<file path="src/rtl/alu_seq_pkg.sv">
// Shared definitions for the ALU operand-issue / writeback sequencer:
// ALU opcodes, sequencer state encoding and flag bit positions.
package alu_seq_pkg;

  // ALU opcodes as seen on alu_opcode
  localparam logic [2:0] OP_ADD = 3'b000;
  localparam logic [2:0] OP_INC = 3'b001;
  localparam logic [2:0] OP_AND = 3'b010;
  localparam logic [2:0] OP_OR  = 3'b011;
  localparam logic [2:0] OP_XOR = 3'b100;
  localparam logic [2:0] OP_NOT = 3'b101;
  localparam logic [2:0] OP_SHR = 3'b110;
  localparam logic [2:0] OP_SHL = 3'b111;

  // Sequencer states; a load skips straight from IDLE to WB
  typedef enum logic [1:0] {
    ST_IDLE    = 2'd0,
    ST_ISSUE   = 2'd1,
    ST_CAPTURE = 2'd2,
    ST_WB      = 2'd3
  } state_t;

  // Bit positions inside the 4-bit flags word {zero, sign, ov, cout}
  localparam int FLG_COUT = 0;
  localparam int FLG_OV   = 1;
  localparam int FLG_SIGN = 2;
  localparam int FLG_ZERO = 3;
  localparam int NFLAGS   = 4;

  // Assemble a flags word from its individual bits
  function automatic logic [NFLAGS-1:0] pack_flags(input logic zero,
                                                   input logic sign,
                                                   input logic ov,
                                                   input logic cout);
    logic [NFLAGS-1:0] f;
    f           = '0;
    f[FLG_ZERO] = zero;
    f[FLG_SIGN] = sign;
    f[FLG_OV]   = ov;
    f[FLG_COUT] = cout;
    return f;
  endfunction

endpackage

</file>
<file path="src/rtl/alu_seq_regfile.sv">
// Small register file for the sequencer: one synchronous write port,
// three combinational read ports (operand A, operand B, debug).
// Every entry is cleared asynchronously while rst_n is low.
module alu_seq_regfile #(
  parameter  int NREGS = 4,
  parameter  int DW    = 8,
  localparam int RW    = $clog2(NREGS)
) (
  input  logic          clk,
  input  logic          rst_n,
  input  logic          we_i,
  input  logic [RW-1:0] waddr_i,
  input  logic [DW-1:0] wdata_i,
  input  logic [RW-1:0] ra_addr_i,
  output logic [DW-1:0] ra_data_o,
  input  logic [RW-1:0] rb_addr_i,
  output logic [DW-1:0] rb_data_o,
  input  logic [RW-1:0] dbg_addr_i,
  output logic [DW-1:0] dbg_data_o
);

  logic [DW-1:0] mem_q [NREGS];

  // Storage: cleared on reset, one entry written per enabled cycle
  always_ff @(posedge clk or negedge rst_n) begin
    if (!rst_n) begin
      for (int i = 0; i < NREGS; i++) begin
        mem_q[i] <= '0;
      end
    end else if (we_i) begin
      mem_q[waddr_i] <= wdata_i;
    end
  end

  // Read ports see the stored value; a write becomes visible the cycle after
  always_comb begin
    ra_data_o  = mem_q[ra_addr_i];
    rb_data_o  = mem_q[rb_addr_i];
    dbg_data_o = mem_q[dbg_addr_i];
  end

endmodule

</file>
<file path="src/rtl/alu_reg_sequencer.sv">
// Operand-issue and writeback stage wrapped around an external 8-bit ALU.
// Takes one command at a time, reads operands from the register file (or an
// immediate), presents them to the ALU from registers, captures the result a
// cycle later and writes it back while updating the sticky flags register.
//
// Handshake: a command transfers on a rising edge where cmd_valid and
// cmd_ready are both high. cmd_ready is high only in IDLE; there is no skid
// buffer, so a command offered while busy is simply not taken and the master
// keeps it on the bus until cmd_ready returns.
module alu_reg_sequencer
  import alu_seq_pkg::*;
#(
  parameter  int NREGS = 4,
  parameter  int DW    = 8,
  localparam int RW    = $clog2(NREGS)
) (
  input  logic          clk,
  input  logic          rst_n,
  // command channel
  input  logic          cmd_valid,
  output logic          cmd_ready,
  input  logic          cmd_load,
  input  logic [2:0]    cmd_opcode,
  input  logic [RW-1:0] cmd_rd,
  input  logic [RW-1:0] cmd_ra,
  input  logic [RW-1:0] cmd_rb,
  input  logic          cmd_use_imm,
  input  logic [DW-1:0] cmd_imm,
  // ALU side
  output logic [DW-1:0] alu_a,
  output logic [DW-1:0] alu_b,
  output logic [2:0]    alu_opcode,
  input  logic [DW-1:0] alu_result,
  input  logic          alu_ov,
  input  logic          alu_sign,
  input  logic          alu_cout,
  // completion and status
  output logic          done,
  output logic [DW-1:0] done_result,
  output logic [3:0]    flags,
  // debug
  input  logic [RW-1:0] dbg_addr,
  output logic [DW-1:0] dbg_data,
  output logic [1:0]    dbg_state
);

  state_t        state_q;
  // command fields held for the duration of the operation
  logic          load_q;
  logic [2:0]    opcode_q;
  logic [RW-1:0] rd_q;
  logic [RW-1:0] ra_q;
  logic [RW-1:0] rb_q;
  logic          use_imm_q;
  logic [DW-1:0] imm_q;
  // registered ALU drive
  logic [DW-1:0] alu_a_q;
  logic [DW-1:0] alu_b_q;
  logic [2:0]    alu_op_q;
  // captured ALU outcome; done_result_q doubles as the writeback data
  logic [DW-1:0] done_result_q;
  logic [3:0]    cap_flags_q;
  logic [3:0]    flags_q;
  logic          done_q;

  logic [DW-1:0] rf_a;
  logic [DW-1:0] rf_b;
  logic          wr_en_d;

  // Write happens at the edge that ends WB, after operands were already taken
  always_comb begin
    wr_en_d = (state_q == ST_WB);
  end

  alu_seq_regfile #(
    .NREGS (NREGS),
    .DW    (DW)
  ) u_regfile (
    .clk        (clk),
    .rst_n      (rst_n),
    .we_i       (wr_en_d),
    .waddr_i    (rd_q),
    .wdata_i    (done_result_q),
    .ra_addr_i  (ra_q),
    .ra_data_o  (rf_a),
    .rb_addr_i  (rb_q),
    .rb_data_o  (rf_b),
    .dbg_addr_i (dbg_addr),
    .dbg_data_o (dbg_data)
  );

  // Sequencer FSM with all outputs registered; done_q is raised on the edge
  // entering WB so it is high for exactly the WB cycle
  always_ff @(posedge clk or negedge rst_n) begin
    if (!rst_n) begin
      state_q       <= ST_IDLE;
      load_q        <= 1'b0;
      opcode_q      <= '0;
      rd_q          <= '0;
      ra_q          <= '0;
      rb_q          <= '0;
      use_imm_q     <= 1'b0;
      imm_q         <= '0;
      alu_a_q       <= '0;
      alu_b_q       <= '0;
      alu_op_q      <= '0;
      done_result_q <= '0;
      cap_flags_q   <= '0;
      flags_q       <= '0;
      done_q        <= 1'b0;
    end else begin
      done_q <= 1'b0;
      case (state_q)
        ST_IDLE: begin
          if (cmd_valid) begin
            load_q    <= cmd_load;
            opcode_q  <= cmd_opcode;
            rd_q      <= cmd_rd;
            ra_q      <= cmd_ra;
            rb_q      <= cmd_rb;
            use_imm_q <= cmd_use_imm;
            imm_q     <= cmd_imm;
            if (cmd_load) begin
              done_result_q <= cmd_imm;
              done_q        <= 1'b1;
              state_q       <= ST_WB;
            end else begin
              state_q <= ST_ISSUE;
            end
          end
        end
        ST_ISSUE: begin
          // operands come from the register file as it stands one cycle after accept
          alu_a_q  <= rf_a;
          alu_b_q  <= use_imm_q ? imm_q : rf_b;
          alu_op_q <= opcode_q;
          state_q  <= ST_CAPTURE;
        end
        ST_CAPTURE: begin
          // ALU inputs have been stable for a full cycle; zero is derived here
          done_result_q <= alu_result;
          cap_flags_q   <= pack_flags(alu_result == '0, alu_sign, alu_ov, alu_cout);
          done_q        <= 1'b1;
          state_q       <= ST_WB;
        end
        ST_WB: begin
          if (!load_q) begin
            flags_q <= cap_flags_q;
          end
          state_q <= ST_IDLE;
        end
        default: begin
          state_q <= ST_IDLE;
        end
      endcase
    end
  end

  // Output mapping from registered state
  always_comb begin
    cmd_ready   = (state_q == ST_IDLE);
    alu_a       = alu_a_q;
    alu_b       = alu_b_q;
    alu_opcode  = alu_op_q;
    done        = done_q;
    done_result = done_result_q;
    flags       = flags_q;
    dbg_state   = state_q;
  end

endmodule

</file>
<file path="config.mk">
export PLATFORM = ihp-sg13g2
export DESIGN_NAME = alu_reg_sequencer
export DESIGN_NICKNAME = d
export VERILOG_FILES = /design/src/rtl/alu_seq_pkg.sv /design/src/rtl/alu_seq_regfile.sv /design/src/rtl/alu_reg_sequencer.sv
export SDC_FILE = /design/constraint.sdc
export NUM_CORES = 1
export LEC_CHECK = 0
export BUFFER_PORTS_ARGS = -buffer_cell sg13g2_buf_2
export CAP_MARGIN = 30
export CORE_MARGIN = 20
export CORE_UTILIZATION = 45
export CTS_BUF_LIST = sg13g2_buf_16
export CTS_CLUSTER_SIZE = 7
export DETAILED_ROUTE_END_ITERATION = 6
export PLACE_DENSITY = 0.73
export SETUP_SLACK_MARGIN = 0.4
export SLEW_MARGIN = 20
export SYNTH_ARGS = -nofsm -noshare
export SYNTH_HDL_FRONTEND = slang
export SYNTH_SLANG_ARGS = --single-unit
</file>
<file path="constraint.sdc">
create_clock -name clk -period 2.5 [get_ports clk]
set_input_delay 0.25 -clock clk [delete_from_list [all_inputs] [get_ports clk]]
set_output_delay 0.25 -clock clk [all_outputs]
set_load 0.005 [all_outputs]
</file>
# ---- After elaboration in Yosys (flattened, before gate mapping)
# Cells that the tools add are included.
# W data, S select, Z words.
dict set report word_totals {
  wordCells 63
  reg_bits 89
  input_bits 35
}
dict set report op_classes {
  n_bitwise 5
  muxes 22
  eq_ne 5
  order_cmp 5
  n_reduce_logical 7
}
# cell count
set ops {}
lappend ops {{$mux W8} 10}
lappend ops {{$bmux W8 S2} 3}
lappend ops {{$bwmux W32} 1}
lappend ops {{$demux W8 S2} 1}
lappend ops {{$pmux W8 S2} 1}
lappend ops {{$ge A3 B3 Y1 const B} 4}
lappend ops {{$not A2 Y3} 4}
lappend ops {{$logic_not A8 Y1} 1}
lappend ops {{$pmux W2 S4} 1}
lappend ops {{$eq A2 B2 Y1 const B} 2}
lappend ops {{$mux W2} 2}
lappend ops {{$reduce_and A2 Y1} 2}
lappend ops {{$lt A3 B1 Y1 const B} 1}
lappend ops {{$reduce_and A3 Y1} 1}
lappend ops {{$eq A2 B1 Y1 const B} 1}
lappend ops {{$logic_not A2 Y1} 1}
lappend ops {{$mux W1} 2}
lappend ops {{$ne A2 B1 Y1 const B} 1}
lappend ops {{$ne A2 B2 Y1 const B} 1}
lappend ops {{$pmux W1 S2} 1}
lappend ops {{$reduce_bool A2 Y1} 1}
lappend ops {{$logic_and A1 B1 Y1} 1}
lappend ops {{$not A1 Y1} 1}

# ---- Depth between registers and ports, before layout
# Gate-level depths: netlist of run 1.
dict set report depth {
  depth_word 6
  ltp_mapped 5
}

# ---- By module
# A second synthesis of run 1 with hierarchy kept.
dict set report hier_totals {
  cells_unflattened 269
  hier_area_um2 7520.7
}
# module seq_area_each_um2 cells_each n_inst area_per_inst_um2
set modules_own_cells {}
lappend modules_own_cells {alu_reg_sequencer 2792.4 167 1 4323.7}
lappend modules_own_cells {alu_seq_regfile 1567.6 102 1 3197.0}

# ---- Least setup slack after synthesis of run 1
# No wires, ideal clock.
dict set report synth_timing {
  path_kind {reg2reg}
  startpoint {register state_q[1], in the netlist dbg_state[1]}
  endpoint {register u_regfile.mem_q[10] (netlist name)}
  path_stages_with_launch 4
  path_buffers 0
  setup_ps 122
  slack_ps 1566
  arrival_time_ps 812
  cell_sequence {dfrbpq_1 nand2_2 nor3_2 mux2_1}
}
dict set report synth_between {
  elab_chain_cells 1
}
# item line
set synth_rtl {}
lappend synth_rtl {{start: declaration} alu_reg_sequencer.sv:47} ;# state_t state_q;
lappend synth_rtl {{start signal: assignment} alu_reg_sequencer.sv:96} ;# state_q <= ST_IDLE;
lappend synth_rtl {{start signal: assignment} alu_reg_sequencer.sv:126} ;# state_q <= ST_WB;
lappend synth_rtl {{start signal: assignment} alu_reg_sequencer.sv:128} ;# state_q <= ST_ISSUE;
lappend synth_rtl {{$eq A2 B2 Y1} alu_reg_sequencer.sv:72} ;# wr_en_d = (state_q == ST_WB);
lappend synth_rtl {{end signal: indexed assignment} alu_seq_regfile.sv:31} ;# mem_q[waddr_i] <= wdata_i;
lappend synth_rtl {{end: declaration} alu_seq_regfile.sv:22} ;# logic [DW-1:0] mem_q [NREGS];
# Every way passes these cells.
# A chain may end at the register's enable or synchronous reset.

# ---- Worst setup path after layout of run 1
dict set report layout_timing {
  startpoint {register state_q[0], in the netlist dbg_state[0]}
  endpoint {register load_q}
}
dict set report layout_between {
  elab_chain_cells 2
}
# item line
set layout_rtl {}
lappend layout_rtl {{$logic_not A2 Y1} alu_reg_sequencer.sv:113} ;# case (state_q)
lappend layout_rtl {{$reduce_and A2 Y1 (no source line)} --}
lappend layout_rtl {{end signal: assignment} alu_reg_sequencer.sv:116} ;# load_q <= cmd_load;
lappend layout_rtl {{end: declaration} alu_reg_sequencer.sv:49} ;# logic load_q;
# Every way passes these cells.

==> metrics.txt, run 1 <==
# TYPE chip_impl_metric gauge
chip_impl_info{name="worst_setup_path_start_kind",value="register"} 1
chip_impl_metric{name="crit_required",unit="ps"} 2590
chip_impl_metric{name="start_util",unit="%"} 46.7
chip_impl_metric{name="clk_pin_slew_worst_paths",unit="ps"} 20
chip_impl_metric{name="r2r_setup_slack",unit="ps"} 1220
chip_impl_metric{name="report.final.hold_viol_count",unit=""} 0
chip_impl_metric{name="drive_gt1_share",unit="%"} 25.8
chip_impl_metric{name="area_of_the_die",unit="mm2"} 0.0285
chip_impl_metric{name="detail_route.vias_per_cell",unit=""} 6.74
chip_impl_metric{name="initial_antenna_violation_count",unit=""} 0
chip_impl_metric{name="number_of_global_route_vias_before_repair",unit=""} 2823
chip_impl_metric{name="synth_top_area_share",unit="%"} 58.4
chip_impl_info{name="timing.critical_path.mode_cell",value="buf_1"} 1
chip_impl_metric{name="finalSetupViolCount",unit=""} 0
chip_impl_metric{name="synth_cell_type_count",unit=""} 19
chip_impl_metric{name="chipWidth",unit="um"} 169
chip_impl_metric{name="coreArea",unit="mm2"} 0.0160
chip_impl_info{name="crit_path_cell_trace",value="buf_1 -> nor2_1 -> nand2_1 -> buf_1 -> mux2_1"} 1
chip_impl_metric{name="io_buffer_count",unit=""} 77
chip_impl_metric{name="clock-sinks",unit=""} 89
chip_impl_info{name="unrepaired_setup_endpoints_after_global_routing",value="false"} 1
chip_impl_metric{name="p_leak",unit="uW"} 0.511
chip_impl_metric{name="timing.max_cap.violations",unit=""} 0
chip_impl_metric{name="pin_count_of_the_biggest_net_entering_global_routing",unit=""} 17
chip_impl_metric{name="critPathMaxStageDelay",unit="ps"} 290
chip_impl_metric{name="synth_area",unit="mm2"} 0.00746
chip_impl_metric{name="clk-insertion-delay-late",unit="ps"} 220
chip_impl_metric{name="max_slew.worst_pin.slew",unit="ps"} 478
chip_impl_metric{name="synth_area_per_cell",unit="um2"} 27.9
chip_impl_metric{name="boundaryPins",unit=""} 78
chip_impl_info{name="timing.critical_path.slowest_stage_cell",value="nand2_1"} 1
chip_impl_metric{name="grt_first_pass_wirelength",unit="um"} 21000
chip_impl_metric{name="resized_gates_after_cts",unit=""} 0
chip_impl_info{name="crit-reg2reg-launch",value="dbg_state[0]$_DFFE_PN0P_"} 1
chip_impl_info{name="cts_tree",value="built"} 1
chip_impl_metric{name="timing.final.max_slew_violations",unit=""} 0
chip_impl_metric{name="relSlewSlack",unit="%"} 80.9
chip_impl_metric{name="detail_route.iter0.violations",unit=""} 133
chip_impl_info{name="critical_path_launch_point",value="dbg_state[0]$_DFFE_PN0P_"} 1
chip_impl_metric{name="num_rows",unit=""} 33
chip_impl_metric{name="nWellTaps",unit=""} 0
chip_impl_info{name="synthFlopType",value="dfrbpq_1"} 1
chip_impl_metric{name="setup-tns-final",unit="ps"} 0
chip_impl_info{name="timing.rr.end",value="load_q$_DFFE_PN0P_"} 1
chip_impl_metric{name="hpwlAfterDp",unit="um"} 10500
chip_impl_info{name="synthMostInstantiatedCell",value="dfrbpq_1"} 1
chip_impl_info{name="timing.critical_path.to",value="load_q$_DFFE_PN0P_"} 1
chip_impl_metric{name="routability_congestion",unit=""} 0.521
chip_impl_metric{name="timing.final.crit_share",unit="%"} 51.0
chip_impl_info{name="synthTopCellsByArea",value="dfrbpq_1 (58%), mux2_1 (21%), mux4_1 (12%), a22oi_1 (1.2%), a21oi_1 (1.1%)"} 1
chip_impl_metric{name="finalClockSkew",unit="ps"} 16.3
chip_impl_metric{name="antenna_cells",unit=""} 0
chip_impl_metric{name="cts_htree_levels",unit=""} 4
chip_impl_info{name="crit_type",value="register to register"} 1
chip_impl_info{name="outcome",value="complete, but fails checks"} 1
chip_impl_metric{name="place.detailed.instances",unit=""} 360
chip_impl_metric{name="metal2_length",unit="um"} 7490
chip_impl_info{name="setup.worst_path.end_class",value="register"} 1
chip_impl_info{name="synth.cells.most_frequent",value="dfrbpq_1 (89), mux2_1 (85), mux4_1 (24), inv_1 (10)"} 1
chip_impl_metric{name="fanout_violations",unit=""} 1
chip_impl_metric{name="cts_buffers",unit=""} 17
chip_impl_metric{name="drc",unit=""} 0
chip_impl_metric{name="highest_clock_rate",unit="GHz"} 0.784
chip_impl_metric{name="post-route-util",unit="%"} 56.5
chip_impl_metric{name="drtAntennaViolNets",unit=""} 0
chip_impl_metric{name="finalNetCount",unit=""} 414
chip_impl_metric{name="stdcell_count",unit=""} 384
chip_impl_metric{name="min_period",unit="ps"} 1280
chip_impl_metric{name="critPathMaxFanout",unit=""} 8
chip_impl_metric{name="synthCells",unit=""} 267
chip_impl_metric{name="number_of_warning_messages_in_the_yosys_log",unit=""} 1
chip_impl_info{name="hold_class",value="primary input to register"} 1
chip_impl_metric{name="worstRegToRegCells",unit=""} 5
chip_impl_info{name="failed_checks",value="max-fanout violations"} 1
chip_impl_metric{name="grt_overflow",unit=""} 0
chip_impl_metric{name="wl",unit="um"} 13900
chip_impl_metric{name="postSynthRegisterBits",unit=""} 89
chip_impl_metric{name="hold_buffers",unit=""} 0
chip_impl_metric{name="vias",unit=""} 2590
chip_impl_metric{name="synth_seq_area_share",unit="%"} 58.4
chip_impl_metric{name="die-height",unit="um"} 169
chip_impl_metric{name="drtPass1Iterations",unit=""} 5
chip_impl_info{name="ctsRootBufferMaster",value="buf_16"} 1
chip_impl_metric{name="postSynthNetCount",unit=""} 302
chip_impl_metric{name="clock_tree.buffer_depth",unit=""} 2
chip_impl_metric{name="routed-wl-metal3",unit="um"} 6160
chip_impl_metric{name="vdd_ir_drop_max",unit="mV"} 12.5
chip_impl_metric{name="critPathArrivalTime",unit="ps"} 1360
chip_impl_metric{name="post_cts.repair.setup_buffers",unit=""} 0
chip_impl_info{name="synth_top_cell_by_area",value="dfrbpq_1"} 1
chip_impl_metric{name="groute.usage.overall",unit="%"} 6.75
chip_impl_metric{name="area_growth_syn_to_layout",unit="%"} 21.1
chip_impl_metric{name="detailed_route_wire_length_per_cell",unit="um"} 36.2
chip_impl_metric{name="cellPowerDensity",unit="mW/mm2"} 721
chip_impl_metric{name="metal4_length",unit="um"} 220
## placed cells by master (no fill, tap or decap)
master	n
a21oi_1	9
a22oi_1	8
buf_1	31
buf_16	17
buf_2	77
dfrbpq_1	89
inv_1	17
mux2_1	85
mux4_1	24
nand2_1	3
nand2_2	1
nand2b_1	9
nand2b_2	1
nand4_1	1
nor2_1	5
nor3_2	3
nor4_1	2
o21ai_1	2
## state kept, by name, summed over array words and instances (netlist names)
signal	flops
u_regfile.mem_q	32
alu_a	8
alu_b	8
done_result	8
imm_q	8
cap_flags_q	4
flags	4
alu_opcode	3
opcode_q	3
dbg_state	2
ra_q	2
rb_q	2
rd_q	2
done	1
load_q	1
use_imm_q	1
## layer usage
layer	track usage, %	vias up	share of wire (%)
Metal1	-	1322	-
Metal2	17.3	1227	54
Metal3	10.5	38	44
Metal4	0	3	1.6
Metal5	0	-	0.079
## cell type report
type | count | area, um2
multi-input cells | 153 | 2890
flip-flops and latches | 89 | 4360
fillers | 784 | 6950
clock inverters | 7 | 38.1
clock buffers | 17 | 771
repair buffers | 108 | 924
inverters | 10 | 54.4
## worst min path at each step
stage	slack, ps	to	startpoint	cells after the start
floorplan	260	cap_flags_q[3]$_DFFE_PN0P_	cap_flags_q[3]$_DFFE_PN0P_	2
global placement	280	cap_flags_q[3]$_DFFE_PN0P_	cap_flags_q[3]$_DFFE_PN0P_	2
detailed placement	290	alu_b[1]$_DFFE_PN0P_	alu_b[1]$_DFFE_PN0P_	2
CTS	210	dbg_state[0]$_DFFE_PN0P_	cmd_valid	3
global route	190	use_imm_q$_DFFE_PN0P_	cmd_use_imm	2
finish	220	opcode_q[2]$_DFFE_PN0P_	cmd_opcode[2]	2
## logic make-up (layout without fill, tap and decap cells)
group,Yosys count,count (layout),share of synthesized area (%)
multiplexers,109,109,32.9
flip-flops,89,89,58.4
AND/OR/NAND/NOR,25,25,3.31
buffers and inverters,25,142,2.84
AO/OA/AOI/OAI,19,19,2.50
## critical path: cells and delay by family (launching register included)
family,cells,cell delay [ps]
buffers and inverters,2,400
AND/OR/NAND/NOR,2,400
multiplexers,1,180
flip-flops,1,170
## per-stage QoR
| stage | worst slack (ps) | instance area (um2) | power, uW | hold WS [ps] |
|---|---|---|---|---|
| after floorplan | 1570 | 7460 | 4480 | 262 |
| after global placement | 1270 | 8230 | 5080 | 280 |
| after detailed placement | 1200 | 8230 | 5110 | 293 |
| after CTS | 1200 | 9040 | 6560 | 215 |
| after global routing | 1140 | 9040 | 6790 | 189 |
| final | 1220 | 9040 | 6510 | 221 |
## power breakdown
group | internal (uW) | switching, uW
Sequential | 2910 | 389
Combinational | 1140 | 644
Clock | 988 | 439
Total | 5040 | 1470
No activity file was read; power rests on OpenSTA's default activity.
==> run 2: changes to the inputs <==
==> constraint.sdc (replaced) <==
create_clock -name clk -period 1.3 [get_ports clk]
set_input_delay 0.13 -clock clk [delete_from_list [all_inputs] [get_ports clk]]
set_output_delay 0.13 -clock clk [all_outputs]
set_load 0.005 [all_outputs]
==> metrics.txt, run 2 (same netlist as run 1, synthesis figures left out) <==
# TYPE chip_impl_metric gauge
chip_impl_metric{name="coreArea",unit="mm2"} 0.0160
chip_impl_metric{name="p_leak",unit="uW"} 0.493
chip_impl_metric{name="globalRoutemetal4Util",unit="%"} 0
chip_impl_metric{name="power.share.clock",unit="%"} 21.5
chip_impl_info{name="min_to",value="rd_q[1]$_DFFE_PN0P_"} 1
chip_impl_metric{name="grt.metal3_usage",unit="%"} 11.1
chip_impl_info{name="crit_type",value="register to register"} 1
chip_impl_metric{name="register_area",unit="mm2"} 0.00438
chip_impl_metric{name="cts_htree_levels",unit=""} 4
chip_impl_metric{name="clk_pin_slew_worst_paths",unit="ps"} 30
chip_impl_metric{name="area_of_the_die",unit="mm2"} 0.0285
chip_impl_metric{name="num_rows",unit=""} 33
chip_impl_info{name="ctsRootBufferMaster",value="buf_16"} 1
chip_impl_metric{name="critPathMaxFanout",unit=""} 8
chip_impl_metric{name="fillCellCount",unit=""} 768
chip_impl_metric{name="relSlewSlack",unit="%"} 91.1
chip_impl_metric{name="antenna_cells",unit=""} 0
chip_impl_metric{name="number_of_global_route_vias_before_repair",unit=""} 2809
chip_impl_metric{name="wl",unit="um"} 14600
chip_impl_metric{name="worstRegToRegCells",unit=""} 5
chip_impl_metric{name="post-route-util",unit="%"} 58.9
chip_impl_info{name="largest_register",value="u_regfile.mem_q"} 1
chip_impl_metric{name="sequential_power_share",unit="%"} 49.1
chip_impl_info{name="crit-reg2reg-launch",value="dbg_state[0]$_DFFE_PN0P_"} 1
chip_impl_metric{name="detail_route.iter0.violations",unit=""} 88
chip_impl_metric{name="cts_buffers",unit=""} 17
chip_impl_metric{name="vias",unit=""} 2649
chip_impl_metric{name="critPathArrivalTime",unit="ps"} 1000
chip_impl_metric{name="timing.final.crit_share",unit="%"} 69.6
chip_impl_metric{name="boundaryPins",unit=""} 78
chip_impl_metric{name="finalSetupViolCount",unit=""} 0
chip_impl_info{name="grt_busiest_layer",value="Metal2"} 1
chip_impl_metric{name="clock_tree.buffer_depth",unit=""} 2
chip_impl_metric{name="highest_clock_rate",unit="GHz"} 1.10
chip_impl_metric{name="nWellTaps",unit=""} 0
chip_impl_metric{name="timing.max_cap.violations",unit=""} 0
chip_impl_metric{name="routability_congestion",unit=""} 0.513
chip_impl_metric{name="crit_required",unit="ps"} 1400
chip_impl_info{name="failed_checks",value="max-fanout violations"} 1
chip_impl_metric{name="cellPowerDensity",unit="mW/mm2"} 1380
chip_impl_info{name="hold_class",value="primary input to register"} 1
chip_impl_metric{name="max_slew.worst_pin.slew",unit="ps"} 223
chip_impl_info{name="min-delay-start",value="cmd_rd[1]"} 1
chip_impl_metric{name="power_switching",unit="uW"} 2990
chip_impl_metric{name="intPower",unit="uW"} 10000
chip_impl_info{name="worst_setup_path_start_kind",value="register"} 1
chip_impl_info{name="timing.rr.end",value="done_result[5]$_DFFE_PN0P_"} 1
chip_impl_metric{name="fin_total_pwr",unit="uW"} 13000
chip_impl_metric{name="detailed_route_wire_length_per_cell",unit="um"} 35.7
chip_impl_metric{name="grtUsagemetal2",unit="%"} 18.1
chip_impl_metric{name="min_period",unit="ps"} 905
chip_impl_metric{name="groute.usage.overall",unit="%"} 7.09
chip_impl_metric{name="detail_route.vias_per_cell",unit=""} 6.49
chip_impl_info{name="cts_tree",value="built"} 1
chip_impl_metric{name="die-height",unit="um"} 169
chip_impl_metric{name="min_path_cells",unit=""} 2
chip_impl_info{name="outcome",value="complete, but fails checks"} 1
chip_impl_metric{name="finalNetCount",unit=""} 431
chip_impl_metric{name="grt_first_pass_wirelength",unit="um"} 21500
chip_impl_metric{name="largest_reg_flops",unit=""} 32
chip_impl_metric{name="r2r_setup_slack",unit="ps"} 390
chip_impl_metric{name="hpwlAfterDp",unit="um"} 10700
chip_impl_metric{name="pin_count_of_the_biggest_net_entering_global_routing",unit=""} 17
chip_impl_metric{name="chipWidth",unit="um"} 169
chip_impl_metric{name="drtAntennaViolNets",unit=""} 0
chip_impl_metric{name="fanout_violations",unit=""} 1
chip_impl_metric{name="finalClockSkew",unit="ps"} 10.1
chip_impl_metric{name="report.final.hold_viol_count",unit=""} 0
chip_impl_info{name="layout_common_cells",value="buf_2 (89), mux2_1 (85), dfrbpq_1 (79), mux4_1 (24), inv_1 (24)"} 1
chip_impl_metric{name="area_growth_syn_to_layout",unit="%"} 26.3
chip_impl_metric{name="drc",unit=""} 0
chip_impl_metric{name="setup-tns-final",unit="ps"} 0
chip_impl_metric{name="io_buffer_count",unit=""} 77
chip_impl_metric{name="comb_power_share",unit="%"} 29.4
chip_impl_metric{name="clk-insertion-delay-late",unit="ps"} 220
chip_impl_metric{name="start_util",unit="%"} 46.7
chip_impl_metric{name="multi_input_gate_area",unit="mm2"} 0.00292
chip_impl_metric{name="power.share.switching",unit="%"} 23.0
chip_impl_info{name="setup.worst_path.end_class",value="register"} 1
chip_impl_metric{name="grt_overflow",unit=""} 0
chip_impl_metric{name="timing.final.max_slew_violations",unit=""} 0
chip_impl_info{name="mostFrequentLayoutCell",value="buf_2"} 1
chip_impl_metric{name="vdd_ir_drop_max",unit="mV"} 11.4
chip_impl_metric{name="drive_gt1_share",unit="%"} 34.3
chip_impl_info{name="unrepaired_setup_endpoints_after_global_routing",value="true"} 1
chip_impl_metric{name="initial_antenna_violation_count",unit=""} 0
chip_impl_metric{name="clock-sinks",unit=""} 89
chip_impl_metric{name="drtPass1Iterations",unit=""} 5
==> run 2: repair_timing <==
action | 4_1_cts | 5_1_grt
hold buffers | 0 | 0
resized for setup | 27 | 17
endpoints found under the hold margin | 0 | 0
setup buffers | 3 | 8
endpoints found under the setup margin | 83 | 68
pin swaps | 1 | 2
cloned | 0 | 0
==> run 2: power by group through the flow <==
stage / Sequential, uW / Combinational [uW] / Clock [uW]
global placement: 6340 / 3480 / 0
detailed placement: 6370 / 3520 / 0
CTS: 6350 / 3710 / 2820
global route: 6510 / 4110 / 2930
finish: 6380 / 3820 / 2790
floorplan: 6140 / 2490 / 0
==> run 2: cell type report <==
| cell class | count | share of cell area [%] |
|---|---|---|
| Clock inverter | 14 | 0.809 |
| Sequential cell | 89 | 46.5 |
| Timing Repair Buffer | 125 | 13.0 |
| Multi-Input combinational cell | 153 | 30.9 |
| Inverter | 10 | 0.578 |
| Clock buffer | 17 | 8.18 |
==> run 2: worst max-delay path by stage <==
stage / endpoint / startpoint / slack (ps) / cells after the start
6_report: done_result[5]$_DFFE_PN0P_ / dbg_state[0]$_DFFE_PN0P_ / 390 / 5
3_5_place_dp: done_result[2]$_DFFE_PN0P_ / dbg_state[0]$_DFFE_PN0P_ / 250 / 5
3_3_place_gp: u_regfile.mem_q[20]$_DFFE_PN0P_ / dbg_state[1]$_DFFE_PN0P_ / 290 / 4
5_1_grt: done_result[2]$_DFFE_PN0P_ / dbg_state[0]$_DFFE_PN0P_ / 360 / 5
4_1_cts: done_result[5]$_DFFE_PN0P_ / dbg_state[0]$_DFFE_PN0P_ / 340 / 5
2_1_floorplan: u_regfile.mem_q[10]$_DFFE_PN0P_ / dbg_state[1]$_DFFE_PN0P_ / 390 / 3
==> run 2: stage by stage <==
stage	hold WS, ps	std cells	setup WS [ps]	instance area, um2
2_1_floorplan	227	267	393	7470
3_3_place_gp	283	366	294	8290
3_5_place_dp	286	366	249	8290
4_1_cts	86.4	400	342	9290
5_1_grt	82.7	408	363	9420
6_report	105	408	395	9420
==> run 2: layer usage <==
layer   wire, um  share of wire (%)
Metal5         7              0.048
Metal4       178                1.2
Metal3      6200                 43
Metal2      8180                 56
==> run 2: worst max-delay path, cell delays in order, from the launching register on <==
cell,delay (ps)
dfrbpq_2,200
buf_8,90
nand2b_2,130
buf_8,110
mux2_1,130
mux2_1,120
==> run 3: changes to the inputs <==
==> constraint.sdc (replaced) <==
create_clock -name clk -period 0.85 [get_ports clk]
set_input_delay 0.085 -clock clk [delete_from_list [all_inputs] [get_ports clk]]
set_output_delay 0.085 -clock clk [all_outputs]
set_load 0.005 [all_outputs]
==> metrics.txt, run 3 (same netlist as run 1, synthesis figures left out) <==
# TYPE chip_impl_metric gauge
chip_impl_metric{name="area_of_the_die",unit="mm2"} 0.0285
chip_impl_metric{name="setup_slack",unit="ps"} -16.9
chip_impl_metric{name="max_slew.worst_pin.slew",unit="ps"} 219
chip_impl_metric{name="clk-insertion-delay-late",unit="ps"} 220
chip_impl_metric{name="finalNetCount",unit=""} 510
chip_impl_metric{name="min_period",unit="ps"} 867
chip_impl_metric{name="detailed_route_wire_length_per_cell",unit="um"} 33.3
chip_impl_metric{name="grt_first_pass_wirelength",unit="um"} 24500
chip_impl_metric{name="min_path_cells",unit=""} 2
chip_impl_metric{name="vias",unit=""} 2883
chip_impl_metric{name="area_growth_syn_to_layout",unit="%"} 42.7
chip_impl_metric{name="initial_antenna_violation_count",unit=""} 0
chip_impl_info{name="timing.critical_path.mode_cell",value="mux2_1"} 1
chip_impl_metric{name="detail_route.vias_per_cell",unit=""} 5.91
chip_impl_metric{name="place.detailed.instances",unit=""} 374
chip_impl_info{name="setup.worst_path.end_class",value="register"} 1
chip_impl_metric{name="power.share.switching",unit="%"} 23.2
chip_impl_metric{name="die-height",unit="um"} 169
chip_impl_info{name="layout_common_cells",value="buf_2 (90), mux2_1 (85), buf_1 (76), dfrbpq_2 (52), dfrbpq_1 (37)"} 1
chip_impl_metric{name="num_rows",unit=""} 33
chip_impl_metric{name="timing.final.max_slew_violations",unit=""} 0
chip_impl_metric{name="drtPass1Iterations",unit=""} 4
chip_impl_metric{name="vdd_ir_drop_max",unit="mV"} 12.1
chip_impl_metric{name="wl",unit="um"} 16300
chip_impl_metric{name="p_leak",unit="uW"} 0.444
chip_impl_metric{name="finalSetupViolCount",unit=""} 7
chip_impl_metric{name="chipWidth",unit="um"} 169
chip_impl_metric{name="critPathMaxStageDelay",unit="ps"} 220
chip_impl_metric{name="comb_power_share",unit="%"} 36.6
chip_impl_metric{name="highest_clock_rate",unit="GHz"} 1.15
chip_impl_metric{name="worstRegToRegCells",unit=""} 5
chip_impl_metric{name="final.hold.worst_slack",unit="ps"} 64.3
chip_impl_metric{name="groute.usage.overall",unit="%"} 7.95
chip_impl_metric{name="cts_htree_levels",unit=""} 4
chip_impl_metric{name="cellPowerDensity",unit="mW/mm2"} 2080
chip_impl_metric{name="crit_required",unit="ps"} 950
chip_impl_metric{name="start_util",unit="%"} 46.7
chip_impl_metric{name="largest_reg_flops",unit=""} 32
chip_impl_metric{name="sequential_power_share",unit="%"} 43.9
chip_impl_metric{name="power.share.clock",unit="%"} 19.5
chip_impl_metric{name="clk_pin_slew_worst_paths",unit="ps"} 30
chip_impl_info{name="outcome",value="complete, but fails checks"} 1
chip_impl_metric{name="grt_overflow",unit=""} 0
chip_impl_metric{name="drtAntennaViolNets",unit=""} 0
chip_impl_info{name="worst_setup_path_start_kind",value="register"} 1
chip_impl_info{name="ctsRootBufferMaster",value="buf_16"} 1
chip_impl_info{name="failed_checks",value="max-fanout violations, negative setup slack"} 1
chip_impl_metric{name="power_switching",unit="uW"} 5120
chip_impl_metric{name="hpwlAfterDp",unit="um"} 11100
chip_impl_metric{name="coreArea",unit="mm2"} 0.0160
chip_impl_metric{name="finalClockSkew",unit="ps"} 8.29
chip_impl_metric{name="routed-wl-metal3",unit="um"} 6990
chip_impl_metric{name="report.final.hold_viol_count",unit=""} 0
chip_impl_metric{name="cts_buffers",unit=""} 17
chip_impl_metric{name="relSlewSlack",unit="%"} 91.3
chip_impl_metric{name="drive_gt1_share",unit="%"} 44.1
chip_impl_info{name="mostFrequentLayoutCell",value="buf_2"} 1
chip_impl_metric{name="nWellTaps",unit=""} 0
chip_impl_metric{name="fanout_violations",unit=""} 1
chip_impl_info{name="largest_register",value="u_regfile.mem_q"} 1
chip_impl_metric{name="metal2_length",unit="um"} 8910
chip_impl_metric{name="timing.final.crit_share",unit="%"} 102
chip_impl_metric{name="critPathMaxFanout",unit=""} 7
chip_impl_metric{name="clock_tree.buffer_depth",unit=""} 2
chip_impl_info{name="cts_tree",value="built"} 1
chip_impl_info{name="timing.critical_path.slowest_stage_cell",value="dfrbpq_2"} 1
chip_impl_metric{name="detail_route.iter0.violations",unit=""} 128
chip_impl_metric{name="boundaryPins",unit=""} 78
chip_impl_metric{name="timing.max_cap.violations",unit=""} 0
chip_impl_metric{name="clock-sinks",unit=""} 89
chip_impl_metric{name="fin_total_pwr",unit="uW"} 22100
chip_impl_metric{name="critPathArrivalTime",unit="ps"} 960
chip_impl_metric{name="stdcell_count",unit=""} 488
chip_impl_metric{name="pin_count_of_the_biggest_net_entering_global_routing",unit=""} 17
chip_impl_metric{name="intPower",unit="uW"} 17000
chip_impl_info{name="hold_class",value="primary input to register"} 1
chip_impl_metric{name="drc",unit=""} 0
chip_impl_metric{name="antenna_cells",unit=""} 0
chip_impl_info{name="unrepaired_setup_endpoints_after_global_routing",value="true"} 1
chip_impl_metric{name="io_buffer_count",unit=""} 77
chip_impl_info{name="crit_path_cell_trace",value="buf_2 -> nand2b_2 -> buf_8 -> mux2_1 -> mux2_1"} 1
chip_impl_metric{name="metal4_length",unit="um"} 373
chip_impl_metric{name="routability_congestion",unit=""} 0.521
chip_impl_info{name="crit_type",value="register to register"} 1
chip_impl_metric{name="number_of_global_route_vias_before_repair",unit=""} 3187
==> run 3: power by group through the flow <==
stage	logic [uW]	clock network [uW]	registers, uW
6_report	8090	4310	9710
5_1_grt	8680	4510	9870
4_1_cts	7410	4320	9650
3_5_place_dp	5840	0	9860
3_3_place_gp	5770	0	9770
2_1_floorplan	4110	0	9440
==> run 3: path summary, 6_finish.rpt <==
check	slack, ps	start	endpoint
max in group asynchronous	440	rst_n	done_result[3]$_DFFE_PN0P_
worst min register to register	300	alu_b[7]$_DFFE_PN0P_	alu_b[7]$_DFFE_PN0P_
worst min-delay path	60	cmd_opcode[0]	opcode_q[0]$_DFFE_PN0P_
worst max-delay path	-20	dbg_state[1]$_DFFE_PN0P_	done_result[5]$_DFFE_PN0P_
worst max register to register	-20	dbg_state[1]$_DFFE_PN0P_	done_result[5]$_DFFE_PN0P_
min in group asynchronous	110	rst_n	u_regfile.mem_q[28]$_DFFE_PN0P_
==> run 3: what timing repair did <==
| action | in CTS | in global routing |
|---|---|---|
| hold endpoints to repair | 0 | 0 |
| endpoints found under the setup margin | 132 | 132 |
| gates resized for setup | 57 | 36 |
| pin swaps | 9 | 8 |
| setup buffers | 64 | 18 |
| gates cloned | 0 | 0 |
| hold buffers | 0 | 0 |
==> run 3: cell type report <==
cell class / instances / area, um2
Clock inverter: 15 / 81.6
Inverter: 10 / 54.4
Timing Repair Buffer: 204 / 2340
Clock buffer: 17 / 771
Sequential cell: 89 / 4450
Fill cell: 694 / 5340
Multi-Input combinational cell: 153 / 2950
==> run 3: metrics by stage <==
stage | TNS [ps] | utilization (%) | cell area [um2] | setup slack (ps)
final | -35.0 | 66.6 | 10600 | -16.9
after detailed placement | -240 | 54.1 | 8650 | -26.6
after global routing | -1480 | 66.6 | 10600 | -52.6
after CTS | 0 | 64.2 | 10300 | 2.48
after global placement | -154 | 54.1 | 8650 | -21.1
after floorplan | -1020 | - | 7650 | -56.0
==> run 3: routing by layer <==
layer	GRT usage [%]	share of wire (%)
Metal2	19.6	55
Metal3	12.6	43
Metal4	0.434	2.3
Metal5	0	0
==> run 3: critical path: cells and delay by family (launching register included) <==
kind | cells | cell delay [ps]
simple gates | 1 | 80
mux | 2 | 260
flops | 1 | 220
buf+inv | 2 | 190
